--- src/rtl/ioexp_input_debounce.sv ---
// Per-bit debouncer for an IO-expander input word: clean levels, edge strobes,
// and a small event queue of {polarity, bit index} with a level interrupt.
module ioexp_input_debounce #(
  parameter int               WIDTH          = 16,
  parameter int               TICK_DIV       = 1000,
  parameter int               DEBOUNCE_TICKS = 20,
  parameter int               FIFO_DEPTH     = 8,
  parameter logic [WIDTH-1:0] RESET_VALUE    = '0
) (
  input  logic             clk,
  input  logic             reset,
  input  logic [WIDTH-1:0] raw_in,
  output logic [WIDTH-1:0] debounced,
  output logic [WIDTH-1:0] rise,
  output logic [WIDTH-1:0] fall,
  output logic             evt_valid,
  output logic [4:0]       evt_data,
  input  logic             evt_ready,
  output logic             evt_lost,
  input  logic             clear_lost,
  output logic             irq
);

  localparam int PW = $clog2(TICK_DIV);
  localparam int CW = $clog2(DEBOUNCE_TICKS + 1);
  localparam int AW = $clog2(FIFO_DEPTH);

  logic [PW-1:0]    presc_reg;
  logic             tick;
  logic [WIDTH-1:0] debounced_reg, rise_reg, fall_reg;
  logic [WIDTH-1:0] flip, rise_edge, fall_edge;
  logic [WIDTH-1:0] pend_r_reg, pend_f_reg, pend_r_next, pend_f_next;
  logic [WIDTH-1:0] drain_mask;
  logic             sel_valid, sel_pol;
  logic [3:0]       sel_idx;
  logic [AW:0]      wr_ptr_reg, rd_ptr_reg;
  logic             fifo_empty, fifo_full, push, pop, lost;
  logic             evt_lost_reg, irq_reg;
  logic [4:0]       mem [FIFO_DEPTH];

  assign tick = (presc_reg == PW'(TICK_DIV - 1));

  always_ff @(posedge clk) begin
    if (reset)     presc_reg <= '0;
    else if (tick) presc_reg <= '0;
    else           presc_reg <= presc_reg + 1'b1;
  end

  // A bit's counter only advances while raw disagrees with the clean level.
  for (genvar gi = 0; gi < WIDTH; gi++) begin : g_bit
    logic [CW-1:0] cnt_reg;
    logic [CW-1:0] cnt_inc;
    logic          differs;

    assign differs   = (raw_in[gi] != debounced_reg[gi]);
    assign cnt_inc   = cnt_reg + 1'b1;
    assign flip[gi]  = tick && differs && (cnt_inc == CW'(DEBOUNCE_TICKS));

    always_ff @(posedge clk) begin
      if (reset)                   cnt_reg <= '0;
      else if (!differs || flip[gi]) cnt_reg <= '0;
      else if (tick)               cnt_reg <= cnt_inc;
    end
  end

  assign rise_edge = flip & ~debounced_reg;
  assign fall_edge = flip & debounced_reg;

  always_ff @(posedge clk) begin
    if (reset) begin
      debounced_reg <= RESET_VALUE;
      rise_reg      <= '0;
      fall_reg      <= '0;
    end else begin
      debounced_reg <= debounced_reg ^ flip;
      rise_reg      <= rise_edge;
      fall_reg      <= fall_edge;
    end
  end

  // Lowest pending index wins; scanning downward leaves the smallest one last.
  always_comb begin
    sel_valid = 1'b0;
    sel_idx   = '0;
    sel_pol   = 1'b0;
    for (int i = WIDTH - 1; i >= 0; i--) begin
      if (pend_r_reg[i] || pend_f_reg[i]) begin
        sel_valid = 1'b1;
        sel_idx   = 4'(i);
        sel_pol   = pend_r_reg[i];
      end
    end
  end

  assign fifo_empty = (wr_ptr_reg == rd_ptr_reg);
  assign fifo_full  = (wr_ptr_reg[AW] != rd_ptr_reg[AW]) &&
                      (wr_ptr_reg[AW-1:0] == rd_ptr_reg[AW-1:0]);
  assign pop        = !fifo_empty && evt_ready;
  assign push       = sel_valid && (!fifo_full || pop);
  assign drain_mask = push ? (WIDTH'(1) << sel_idx) : '0;

  // A new edge overrides both a drain and an opposite pending edge on its bit.
  assign pend_r_next = (pend_r_reg & ~drain_mask & ~fall_edge) | rise_edge;
  assign pend_f_next = (pend_f_reg & ~drain_mask & ~rise_edge) | fall_edge;
  assign lost        = |(((fall_edge & pend_r_reg) | (rise_edge & pend_f_reg)) & ~drain_mask);

  always_ff @(posedge clk) begin
    if (reset) begin
      pend_r_reg   <= '0;
      pend_f_reg   <= '0;
      wr_ptr_reg   <= '0;
      rd_ptr_reg   <= '0;
      evt_lost_reg <= 1'b0;
      irq_reg      <= 1'b0;
    end else begin
      pend_r_reg <= pend_r_next;
      pend_f_reg <= pend_f_next;
      if (push) wr_ptr_reg <= wr_ptr_reg + 1'b1;
      if (pop)  rd_ptr_reg <= rd_ptr_reg + 1'b1;
      if (lost)            evt_lost_reg <= 1'b1;
      else if (clear_lost) evt_lost_reg <= 1'b0;
      irq_reg <= !fifo_empty;
    end
  end

  always_ff @(posedge clk) begin
    if (push) mem[wr_ptr_reg[AW-1:0]] <= {sel_pol, sel_idx};
  end

  assign debounced = debounced_reg;
  assign rise      = rise_reg;
  assign fall      = fall_reg;
  assign evt_valid = !fifo_empty;
  assign evt_data  = mem[rd_ptr_reg[AW-1:0]];
  assign evt_lost  = evt_lost_reg;
  assign irq       = irq_reg;

endmodule
--- config.mk ---
export PLATFORM = ihp-sg13g2
export DESIGN_NAME = ioexp_input_debounce
export DESIGN_NICKNAME = d
export VERILOG_FILES = /design/src/rtl/ioexp_input_debounce.sv
export SDC_FILE = /design/constraint.sdc
export NUM_CORES = 1
export LEC_CHECK = 0
export BUFFER_PORTS_ARGS = -buffer_cell sg13g2_buf_2
export CAP_MARGIN = 20
export CORE_MARGIN = 20
export CORE_UTILIZATION = 54
export DETAILED_ROUTE_END_ITERATION = 16
export GPL_ROUTABILITY_DRIVEN = 0
export PLACE_DENSITY = 0.85
export SLEW_MARGIN = 5
export SYNTH_ARGS = -nofsm -noshare
export SYNTH_HDL_FRONTEND = slang
export SYNTH_SLANG_ARGS = --single-unit
--- constraint.sdc ---
create_clock -name clk -period 1.55 [get_ports clk]
set_input_delay 0.2325 -clock clk [delete_from_list [all_inputs] [get_ports clk]]
set_output_delay 0.2325 -clock clk [all_outputs]
set_load 0.01 [all_outputs]
==> summary by stage, run 1 <==
Logic synthesis
In the synthesized netlist, mux cells make up about 5.6% of the area. Synthesis instantiated 35 different standard cells from the library. The share of the synthesized area in compound gates (AO/OA/AOI/OAI) is just over 6%. The number of register bits inferred by synthesis is 223.

After Yosys synthesis, XOR and XNOR cells account for under 10% of the synthesized area. The count of yosys warnings during synthesis is 1. The post-synthesis instance area is approximately 20,000 µm². A synthesized cell averages 17.5 µm².

By area the synthesized netlist is led by sg13g2_dfrbpq_1 53%, sg13g2_nor2_1 5.4%, sg13g2_xnor2_1 4.1%. The most common flop cell mapped by yosys is sg13g2_dfrbpq_1. The dominant combinational cell family by area after synthesis is simple AND/OR/NAND/NOR gates. Of all cell types, the one taking the most synthesized area is sg13g2_dfrbpq_1. Summed over its instances, the top area cell type makes up 53.3% of the synthesized netlist area. The cell count after synthesis is ~1,200. The simple-gate portion of the synthesized area is between 20% and 30%. Of the synthesized area, sequential elements account for between 50% and 60%.

Routing
After detailed routing, the number of vias per cell comes to roughly 5.7. Detailed routing inserted a total of a little over 9,000 vias. After detailed routing, the total wire length is ~39 mm.

The starting DRC count in detailed routing is around 600. The number of routed nets with antenna violations is 0. Before antenna repair, the detailed router went through 5 iterations. Dividing the detail-routed wire length by the instance count gives 23.8 µm. After detailed routing, the number of remaining DRC violations is 0.

Floorplanning
Once the floorplan was initialized, standard cells occupied 55.8% of the core. For this design the top-level I/O count stands at 76. The die is 235 µm tall.

Row generation in the floorplan step produced 50 rows. The die covers about 55,000 µm². During tapcell insertion the tool placed 0 well taps. The total area inside the core boundary comes to between 30,000 and 40,000 µm². In this run the horizontal extent of the chip is about 230 µm.

Cells and area
The number of flip-flops under the largest register name is 80. The finished cells cover ~26,000 µm². In the final layout, flip-flops and latches occupy about 11,000 µm².

The net count of the finished layout is between 1,500 and 2,000. The layout has approximately 1,600 filler cells. The layout overhead on the synthesized area is 24.7%.

Summing all multi-input logic gate instances after layout gives between 8000 and 9000 µm². The number of antenna cells inserted is 0. The fraction of final layout cells sized beyond drive strength 1 is ~15%.

Clock network
The number of clock sinks is 223. The insertion delay to the later sink of the worst-skew pair is around 0.30 ns. The cell at the root of the clock tree is sg13g2_buf_8. The CTS tree is built.

The number of buffers created by CTS is 33. The maximum count of clock buffers along a single path is 3. CTS built an H-tree with a depth of 2. The number of buffers inserted by hold repair at cts is 0. After clock tree synthesis, the clock-pin slew on the worst setup and hold paths is approximately 0.030 ns.

Hold path
The end point of the worst hold path is fall[0]. The tightest min-delay check is of the input pin to register type. The worst hold path begins at raw_in[0].

The count of cells along the worst hold path is 2.

Critical path
The worst reg2reg path endpoint is pend_f_reg[9]. STA puts the critical path data arrival time at roughly 1.8 ns. The family with the most delay on the worst path is compound AO/OA/AOI/OAI gates. The worst register-to-register path has a setup slack of -0.08 ns. The number of buffers and inverters on the critical path is 2. The slowest stage of the critical path is the sg13g2_nor4_2 cell.

STA classifies the critical path startpoint as a register. Walking the worst path, the cells encountered are nor4_2 > buf_2 > nand2b_1 > a221oi_1 > nor4_2 > o21ai_1 > buf_2 > and2_1 > o21ai_1 > a21oi_1. The required time of the critical path is ~1.7 ns. The largest stage delay on the critical path is approximately 0.22 ns. The startpoint identified for the worst register-to-register timing path is pend_r_reg[12]. The number of cells on the worst reg-to-reg path is 10. Of all nets on the critical path, the largest fanout is 3. The critical path is of the register to register type. The type of destination of the critical path is a register.

Run status
The checks that failed: negative setup slack. The run finished, with violations left.

STA
Hold timing on the final database bottoms out at a slack of around 0.09 ns. For the pin with the worst max-slew slack, the measured transition is 0.352 ns. Adding up every negative setup slack in the final design gives -0.245 ns. The setup slack of the critical path after layout is -0.0829 ns. Setup repair after global routing could not meet its margin everywhere. The hold violation count in the final report was 0. The number of max-fanout violations in the final report was 0. Derived from the worst setup path, the maximum achievable clock frequency is roughly 0.61 GHz. The max-slew violation count is 0. The final-report setup violation count is 5.

On the final layout, the worst clock skew is between 0.009 and 0.01 ns. The worst pin sits at a relative slew slack of between 80% and 90%. In the finished design, the share of the clock period the worst path needs comes to 105%. The final critical delay including setup and external delays is between 1.5 and 2 ns.

Global route
The global-route wire length before repair is 57.8 mm. The largest net degree at the start of global routing is 9. The overall global routing resource usage is a little under 9%. The initial antenna violation count is 0. The total global routing overflow is 0.

The via count of the first global-routing pass is 8,969.

Power and ir drop
Power comes to ~12 mW. Dividing total power by cell area gives a power density of 487 nW/µm². The leakage power total is slightly below 900 nW. VDD sags by at most around 7200 µV.

Job
The max-capacitance violation count is 0.

Placed design
The pre-CTS setup slack is -0.0622 ns. The count of buffers from port buffering is 75. After detailed placement, the total cell area comes to about 23,000 µm². The detailed-placement wirelength estimate is about 29 mm.
[cell families (layout without fill, tap and decap cells)]
kind of cell	Yosys count	after routing
buf+inv	139	366
mux	52	52
flops	223	223
simple gates	516	516
other cells	1	223
xor+xnor	113	113
compound gates	130	130
[area by class of cell]
cell class | count | share of cell area, %
flip-flops and latches | 223 | 42.8
multi-input cells | 811 | 34.5
repair buffers | 281 | 9.84
tie cells | 223 | 6.34
clock buffers | 33 | 5.43
inverters | 51 | 1.09
clock inverters | 1 | 0.0213
[placed cells by master, fill, tap and decap left out, types with 6 or more instances in the layout]
master / synthesis / final
sg13g2_a221oi_1: 7 / 7
sg13g2_nand2b_1: 24 / 22
sg13g2_nand2_2: 1 / 15
sg13g2_and2_1: 21 / 21
sg13g2_nand3b_1: 7 / 7
sg13g2_dfrbpq_1: 223 / 216
sg13g2_a21oi_2: 0 / 7
sg13g2_mux2_1: 42 / 42
sg13g2_nor3_2: 3 / 14
sg13g2_nand2_1: 103 / 89
sg13g2_buf_1: 65 / 146
sg13g2_nor4_1: 12 / 8
sg13g2_inv_1: 51 / 51
sg13g2_xor2_1: 55 / 55
sg13g2_or2_1: 29 / 26
sg13g2_mux4_1: 10 / 10
sg13g2_tiehi: 1 / 223
sg13g2_buf_2: 14 / 119
sg13g2_dfrbpq_2: 0 / 7
sg13g2_nor3_1: 41 / 30
sg13g2_nor2_1: 153 / 147
sg13g2_a21oi_1: 66 / 59
sg13g2_a21o_1: 7 / 6
sg13g2_nor2b_1: 12 / 9
sg13g2_nor2_2: 1 / 7
sg13g2_a22oi_1: 12 / 12
sg13g2_nand4_1: 23 / 23
sg13g2_nand3_1: 61 / 61
sg13g2_buf_16: 0 / 30
sg13g2_and3_1: 7 / 6
sg13g2_buf_8: 1 / 14
sg13g2_nor4_2: 6 / 10
sg13g2_o21ai_1: 38 / 38
sg13g2_xnor2_1: 58 / 58
[repair_timing]
item                                    in CTS  in global routing
resized for setup                           15                 96
endpoints found under the setup margin      17                128
setup buffers                               10                 57
pin swaps                                   10                 76
[cells in the mapped netlist, types with 6 or more instances]
master and count:
sg13g2_a21o_1 7, sg13g2_a21oi_1 66, sg13g2_a221oi_1 7, sg13g2_a22oi_1 12
sg13g2_and2_1 21, sg13g2_and3_1 7, sg13g2_buf_1 65, sg13g2_buf_2 14
sg13g2_buf_4 8, sg13g2_dfrbpq_1 223, sg13g2_inv_1 51, sg13g2_mux2_1 42
sg13g2_mux4_1 10, sg13g2_nand2_1 103, sg13g2_nand2b_1 24, sg13g2_nand3_1 61
sg13g2_nand3b_1 7, sg13g2_nand4_1 23, sg13g2_nor2_1 153, sg13g2_nor2b_1 12
sg13g2_nor3_1 41, sg13g2_nor4_1 12, sg13g2_nor4_2 6, sg13g2_o21ai_1 38
sg13g2_or2_1 29, sg13g2_xnor2_1 58, sg13g2_xor2_1 55
[power breakdown]
| part | total, mW | switching [mW] | internal [mW] |
|---|---|---|---|
| Combinational | 0.187 | 0.146 | 0.0406 |
| Sequential | 7.80 | 0.00156 | 7.80 |
| Clock | 4.44 | 1.60 | 2.85 |
[worst reg2reg max path, stage by stage, from the launching register on]
cell and delay (ns):
sg13g2_dfrbpq_2 0.19, sg13g2_nor4_2 0.22, sg13g2_buf_2 0.14, sg13g2_nand2b_1 0.06, sg13g2_a221oi_1 0.19, sg13g2_nor4_2 0.10
sg13g2_o21ai_1 0.20, sg13g2_buf_2 0.14, sg13g2_and2_1 0.11, sg13g2_o21ai_1 0.06, sg13g2_a21oi_1 0.09
[worst max-delay path by stage]
stage / start / end / slack, ns / cells past startpoint
2_1_floorplan: pend_r_reg[1] / evt_lost / 0.06 / 10
3_3_place_gp: pend_f_reg[8] / evt_lost / -0.02 / 9
3_5_place_dp: pend_f_reg[8] / pend_f_reg[14] / -0.06 / 9
4_1_cts: pend_r_reg[12] / pend_f_reg[9] / -0.02 / 10
5_1_grt: pend_r_reg[12] / evt_lost / -0.15 / 8
6_report: pend_r_reg[12] / pend_f_reg[9] / -0.08 / 10
[per-layer routing]
metal | global-route usage [%] | vias to the layer above | wire (µm)
Metal1 | - | 4794 | -
Metal2 | 23.1 | 4127 | 21600
Metal3 | 12.5 | 341 | 14800
Metal4 | 0.446 | 4 | 2200
Metal5 | 0 | - | 44
[per-stage QoR]
stage	instances	util, %
floorplan	1396	-
global placement	1525	63.0
detailed placement	1525	63.0
CTS	1569	67.2
global route	1623	69.5
finish	1623	69.5
(Power assumes the default switching activity.)
==> run 2: changes to the inputs <==
BUFFER_PORTS_ARGS = -buffer_cell sg13g2_buf_4   (was -buffer_cell sg13g2_buf_2)
==> summary by stage, run 2 (synthesis results as in run 1) <==
Clock network
The tree is rooted in a sg13g2_buf_8. The number of buffers inserted by hold repair at cts is 0. The clock reaches the later pin of the worst-skew pair after around 0.3 ns. The number of buffers created by CTS is 33. The clock-pin transition on the worst setup and hold timing paths is 0.03 ns. The number of clock sinks is 223.

The CTS tree is built. Counting along the longest clock path gives a buffer depth of 3. The H-tree level count is 2.

Floorplanning
The die outline area is approximately 55,000 µm². After floorplanning, the core was divided into 50 placement rows. After floorplanning, the core was sized to cover 36,700 µm². The x dimension of the die is about 230 µm.

The design received a total of 0 well taps at floorplan. 76 I/O pins were placed. The chip height is between 200 and 250 µm.

The effective utilization at floorplan is between 50% and 60%.

STA
The setup slack of the critical path after layout is -0.147 ns. The final critical delay including setup and external delays is about 1.7 ns. Final hold analysis gives a worst-case slack of a little over 0.09 ns.

In this run the tightest slew margin relative to its limit is 84.8%. The clock arrives with 0.00660 ns of skew. The number of max-fanout violations in the final report is 0.

The slew of the pin with the lowest slew margin is between 0.3 and 0.4 ns. For this run, the top clock speed supported by timing is about 0.59 GHz. The total negative slack for setup checks is -2.38 ns.

The max-slew violation count is 0. Setup violations remaining at the end of the flow were counted as 51. The portion of the clock cycle consumed by the worst path in the final layout is 109%. The hold violation count in the final report is 0. Setup repair after global routing could not meet its margin everywhere.

Power and ir drop
IR analysis of the VDD net gives a maximum drop of 6020 µV. In this run, the combinational gates consume 1.6% of the power. The internal portion of the total power is roughly 11 mW. Registers are responsible for a little over three fifths of the overall power. Summed over all nets, the switching power comes to 1.75 mW. The power density over cell area is approximately 470 nW/µm². For this design the static power due to leakage is 843 nW.

The switching share of power is 14.0%. The post-route total power is around 12 mW. The clock network power share is between 30% and 40%.

Routing
The routed layout has about 9,400 vias. After detailed routing, the average wire length per cell comes to roughly 24 µm. The count of nets left with antenna violations once routing finished came out at 0. Wires add up to just under 40 mm. Detailed routing placed a total of about 2.1 mm of wire on Metal4. The Metal3 wirelength from detailed routing is ~15 mm. In the routed design, unresolved DRC markers number 0. Dividing the detail-routed via count by the number of cells gives 5.69. In this run, the number of DRC markers left after iteration 0 of detailed routing was 594. The length of routed wiring on Metal2 is around 22 mm.

Before antenna repair, the detailed router went through 4 iterations.

Critical path
The arrival time reported for the critical path endpoint is 1.88 ns. On the worst path, the slowest cell contributes a delay of approximately 0.2 ns. STA classifies the critical path startpoint as a register. The type of destination of the critical path is a register.

For the worst setup path, the data required time is about 1.7 ns. The category of the most critical setup path is register to register. In this run the critical register-to-register path is launched from pend_r_reg[15]. The slowest stage of the critical path is the sg13g2_dfrbpq_1 cell. The critical path goes through buf_1 > nor2_1 > o21ai_1 > buf_2 > a21oi_2 > nor4_2 > o21ai_1 > buf_1 > a22oi_1 > and4_1 > a21oi_2. In this run the worst path has a maximum fanout of 4.

In this run the worst setup path begins at pend_r_reg[15].

Global route
The first global-routing pass estimated a little under 60 mm of wire. The total global routing overflow is 0. Global routing consumed, over all layers together, under 10% of the routing resources.

The largest net degree at the start of global routing is 9. The via count of the first global-routing pass came to between 9,000 and 10,000. The initial antenna violation count is 0.

Cells and area
The final core area utilization is a little under three quarters. The layout has 1,513 filler cells. The register with the most flip-flops in the layout has 80 of them. Leaving out fill and tap cells, the most frequent cells in the layout are 223 x sg13g2_tiehi, 212 x sg13g2_dfrbpq_1, 171 x sg13g2_buf_1, 138 x sg13g2_nor2_1, 88 x sg13g2_nand2_1.

Summing all non-filler instances in the final layout gives an area of 26,400 µm². In the final layout, the share of cells above drive strength 1 is about 17%. Compared with the post-synthesis result, the final layout area differs by 29.0%.

The multi-input gate area in the final layout is between 8000 and 9000 µm². The post-route non-filler standard cell count is around 1,700. The number of antenna cells inserted is 0. In the final layout, flip-flops and latches occupy 10,900 µm². The library cell used most frequently in the layout, excluding fill and tap cells, is sg13g2_tiehi. At the end of the flow, the number of nets in the layout was ~1,700.

Hold path
The type of the tightest min-delay check is input pin to register. The worst hold path begins at raw_in[0].

Placed design
The count of placed standard cells including taps is ~1,500. After detailed placement, the total cell area comes to 23,500 µm². Detailed placement finished with a half-perimeter wire length of about 28 mm. The pre-CTS setup slack is -0.129 ns.

The count of buffers from port buffering is 75.

Run status
The flow ran to the end, but the final reports show violations. The checks that failed: negative setup slack.

Job
The tool flagged a number of max-cap violations equal to 0.
-- run 2: layer usage --
| layer | global-route usage (%) | up-vias | part of all wire, % |
|---|---|---|---|
| Metal1 | - | 4864 | - |
| Metal2 | 23.4 | 4220 | 56 |
| Metal3 | 12.6 | 343 | 38 |
| Metal4 | 0.391 | 4 | 5.4 |
| Metal5 | 0 | - | 0.020 |
-- run 2: power by group through the flow --
| stage | registers, mW | logic, mW | clock network, mW |
|---|---|---|---|
| detailed placement | 7.87 | 0.181 | 0 |
| finish | 7.80 | 0.205 | 4.44 |
| global placement | 7.87 | 0.177 | 0 |
| CTS | 7.80 | 0.184 | 4.47 |
| floorplan | 7.87 | 0.117 | 0 |
| global route | 7.80 | 0.231 | 4.68 |
-- run 2: layout make-up --
class | count | area share (%)
timing repair buffer | 315 | 12.3
clock inverter | 1 | 0.0206
sequential | 223 | 41.4
inverter | 51 | 1.06
multi-input combinational | 811 | 33.9
tie | 223 | 6.13
clock buffer | 33 | 5.25
-- run 2: repair_timing --
item	in CTS	in global routing
pin swaps	31	94
cloned	0	0
resized for setup	37	121
endpoints found under the setup margin	80	168
setup buffers	25	81
-- run 2: final timing paths --
check | end | slack [ns] | cells after the start
worst max-delay path | evt_lost | -0.15 | 11
worst min-delay path | fall[0] | 0.09 | 2
worst max register to register | evt_lost | -0.15 | 11
worst min register to register | mem[6][3] | 0.29 | 2
-- run 2: critical path, delay by kind of cell (launching register included) --
kind / cells / cell delay [ns]
buffers and inverters: 3 / 0.37
DFF: 1 / 0.20
AOI/OAI and AO/OA: 5 / 0.55
and+or+nand+nor: 3 / 0.44
==> run 3: changes to the inputs <==
CORE_UTILIZATION = 35   (was 54)
MAX_ROUTING_LAYER = Metal4   (was unset)
PLACE_DENSITY = 0.61   (was 0.85)
==> summary by stage, run 3 (synthesis results as in run 1) <==
STA
The max-slew violation count is 0. After layout, the minimum clock period comes to between 1.5 and 2 ns. The hold violation count in the final report is 0. The worst hold slack is 0.103 ns.

For this run, the top clock speed supported by timing is roughly 0.60 GHz. The slew of the pin with the lowest slew margin is approximately 0.31 ns. For the final database, setup skew stands at between 0.01 and 0.015 ns.

The setup slack of the critical path after layout is -0.120 ns. The final-report setup violation count is 31. Setup repair after global routing could not meet its margin everywhere. In the final timing run, aggregate negative setup slack is -0.830 ns. The number of max-fanout violations in the final report is 0.

Measured against its own limit, the worst slew margin works out to between 80% and 90%. Dividing the final minimum period by the clock period gives 108%.

Run status
The run finished, with violations left. The checks that failed: negative setup slack.

Placed design
The count of placed standard cells including taps is approximately 1,600. The total placed instance area is about 24,000 µm². The detailed-placement wirelength estimate is 29.6 mm. The pre-CTS setup slack is -0.168 ns. The count of buffers from port buffering is 75.

Critical path
The largest driver fanout on the critical path is 3. The endpoint identified for the worst register-to-register timing path is pend_f_reg[9]. The arrival time reported for the critical path endpoint is around 1.8 ns.

STA classifies the critical path endpoint as a register. Counting cells, the worst reg-to-reg path comes to 10. The cell with the largest stage delay on the worst path is sg13g2_or4_1. The reg-to-reg startpoint is pend_f_reg[9]. The worst register-to-register path has a setup slack of -0.12 ns.

The launching element type of the critical path is a register. The critical path goes through buf_1 > or4_1 > buf_2 > a221oi_1 > nor4_2 > o21ai_1 > buf_2 > and2_1 > o21ai_1 > a21oi_1. The critical path in this run is classified as register to register. In this design, the stage delay of the slowest critical-path cell is roughly 0.24 ns.

At the worst endpoint, the required time is about 1.7 ns.

Clock network
At the later pin of the worst-skew pair, clock insertion delay measures 0.31 ns. The H-tree level count is 2. Counting along the longest clock path gives a buffer depth of 3. CTS placed an instance of sg13g2_buf_8 at the clock tree root. The number of clock sinks is about 220. The number of buffers inserted by hold repair at cts is 0.

The number of buffers created by CTS is 33. The CTS tree is built. Clock-pin slew was measured on the worst setup and hold paths at 0.03 ns.

Routing
In the routed design, unresolved DRC markers number 0. The final route contains approximately 9,000 vias. The detailed-route vias per instance is 5.34. The count of nets left with antenna violations once routing finished came out at 0. Dividing the detail-routed wire length by the instance count gives between 20 and 25 µm. The total wire length after detailed routing is between 30 and 40 mm. The first detailed-routing pass ran for 4 iterations. The detailed router finished its first iteration with around 330 violations.

Hold path
In this run the worst hold path is classified as input pin to register. The count of cells along the worst hold path is 2. In this run the most critical hold path is launched from raw_in[0]. The path with the worst hold slack has its endpoint at fall[0].

Floorplanning
The x dimension of the die is ~280 µm. The die is between 200 and 300 µm tall. The region available for standard cell placement spans about 57,000 µm². The die outline area is 79,500 µm². In this run the core area contains 63 standard-cell rows.

The effective utilization at floorplan is 35.6%. During tapcell insertion the tool placed 0 well taps. 76 I/O pins were placed.

Power and ir drop
The post-route total power is 12.5 mW. The leakage power total is 2090 nW. The power density over cell area is 473 nW/µm². The worst vdd rail ir drop is between 9000 and 10,000 µV.

Global route
The initial antenna violation count was 0. The via count of the first global-routing pass is 9,382. The total global routing overflow is 0. In the global route stage, overall resource usage came out at between 8 and 9%.

The global-route wire length before repair is 60.0 mm. Entering global routing, the biggest net connects 9 pins.

Cells and area
The finished layout holds 1,665 standard cells, fillers aside. The final core area utilization is a little under half. The top cell types in the final layout, fill and taps aside, are 223 x sg13g2_tiehi, 216 x sg13g2_dfrbpq_1, 186 x sg13g2_buf_1, 149 x sg13g2_nor2_1, 83 x sg13g2_buf_4. The number of flip-flops under the largest register name is 80. The most common library cell in the layout ignoring fill and taps is sg13g2_tiehi. The layout overhead on the synthesized area is 28.7%. Counting the fill cells in the layout gives about 3,400. The final layout net count is between 1,500 and 2,000. With fillers left out, the area of the finished cells amounts to about 26,000 µm². The repair_antennas step left the layout with diodes totalling 0. The fraction of final layout cells sized beyond drive strength 1 is between 10% and 20%.

Job
Across the run, the number of max-cap violations was 0.
[run 3: cell types whose count changed in the layout (fill, tap and decap cells not counted), sizes merged]
cell	before	now
buf	348	356
[run 3: worst max path at each step]
stage | startpoint | to | depth (start not counted)
floorplan | pend_r_reg[1] | evt_lost | 10
global route | pend_f_reg[9] | pend_f_reg[9] | 10
global placement | presc_reg[0] | evt_lost | 10
detailed placement | pend_f_reg[8] | evt_lost | 10
CTS | pend_f_reg[8] | pend_f_reg[9] | 10
finish | pend_f_reg[9] | pend_f_reg[9] | 10
[run 3: final cells by class]
| class | instances | area, µm² | share of cell area [%] |
|---|---|---|---|
| sequential | 223 | 10900 | 41.5 |
| multi-input combinational | 811 | 8830 | 33.5 |
| timing repair buffer | 323 | 3300 | 12.5 |
| tie | 223 | 1620 | 6.14 |
| clock buffer | 33 | 1390 | 5.27 |
| inverter | 51 | 279 | 1.06 |
| clock inverter | 1 | 5.44 | 0.0207 |
[run 3: report_power, final]
part           switching (mW)  total (mW)  internal [mW]
registers             0.00188        7.80           7.80
logic                   0.139       0.192         0.0527
clock network            1.61        4.46           2.85
[run 3: per-layer routing]
metal   vias up  GRT usage, %  wire [µm]
Metal4        0             0        544
Metal3       97          10.1      16500
Metal5        -             -          0
Metal1     4874             -          -
Metal2     3918          15.0      20600
[run 3: critical path: cells and delay by family, from the launching register on]
kind / cells / cell delay (ns)
AO/OA/AOI/OAI: 4 / 0.59
flip-flops: 1 / 0.19
buffers and inverters: 3 / 0.31
AND/OR/NAND/NOR: 3 / 0.43
[run 3: what timing repair did]
item | in CTS | in global routing
setup endpoints to repair | 121 | 161
pin swaps | 19 | 76
resized for setup | 25 | 95
setup buffers | 12 | 46
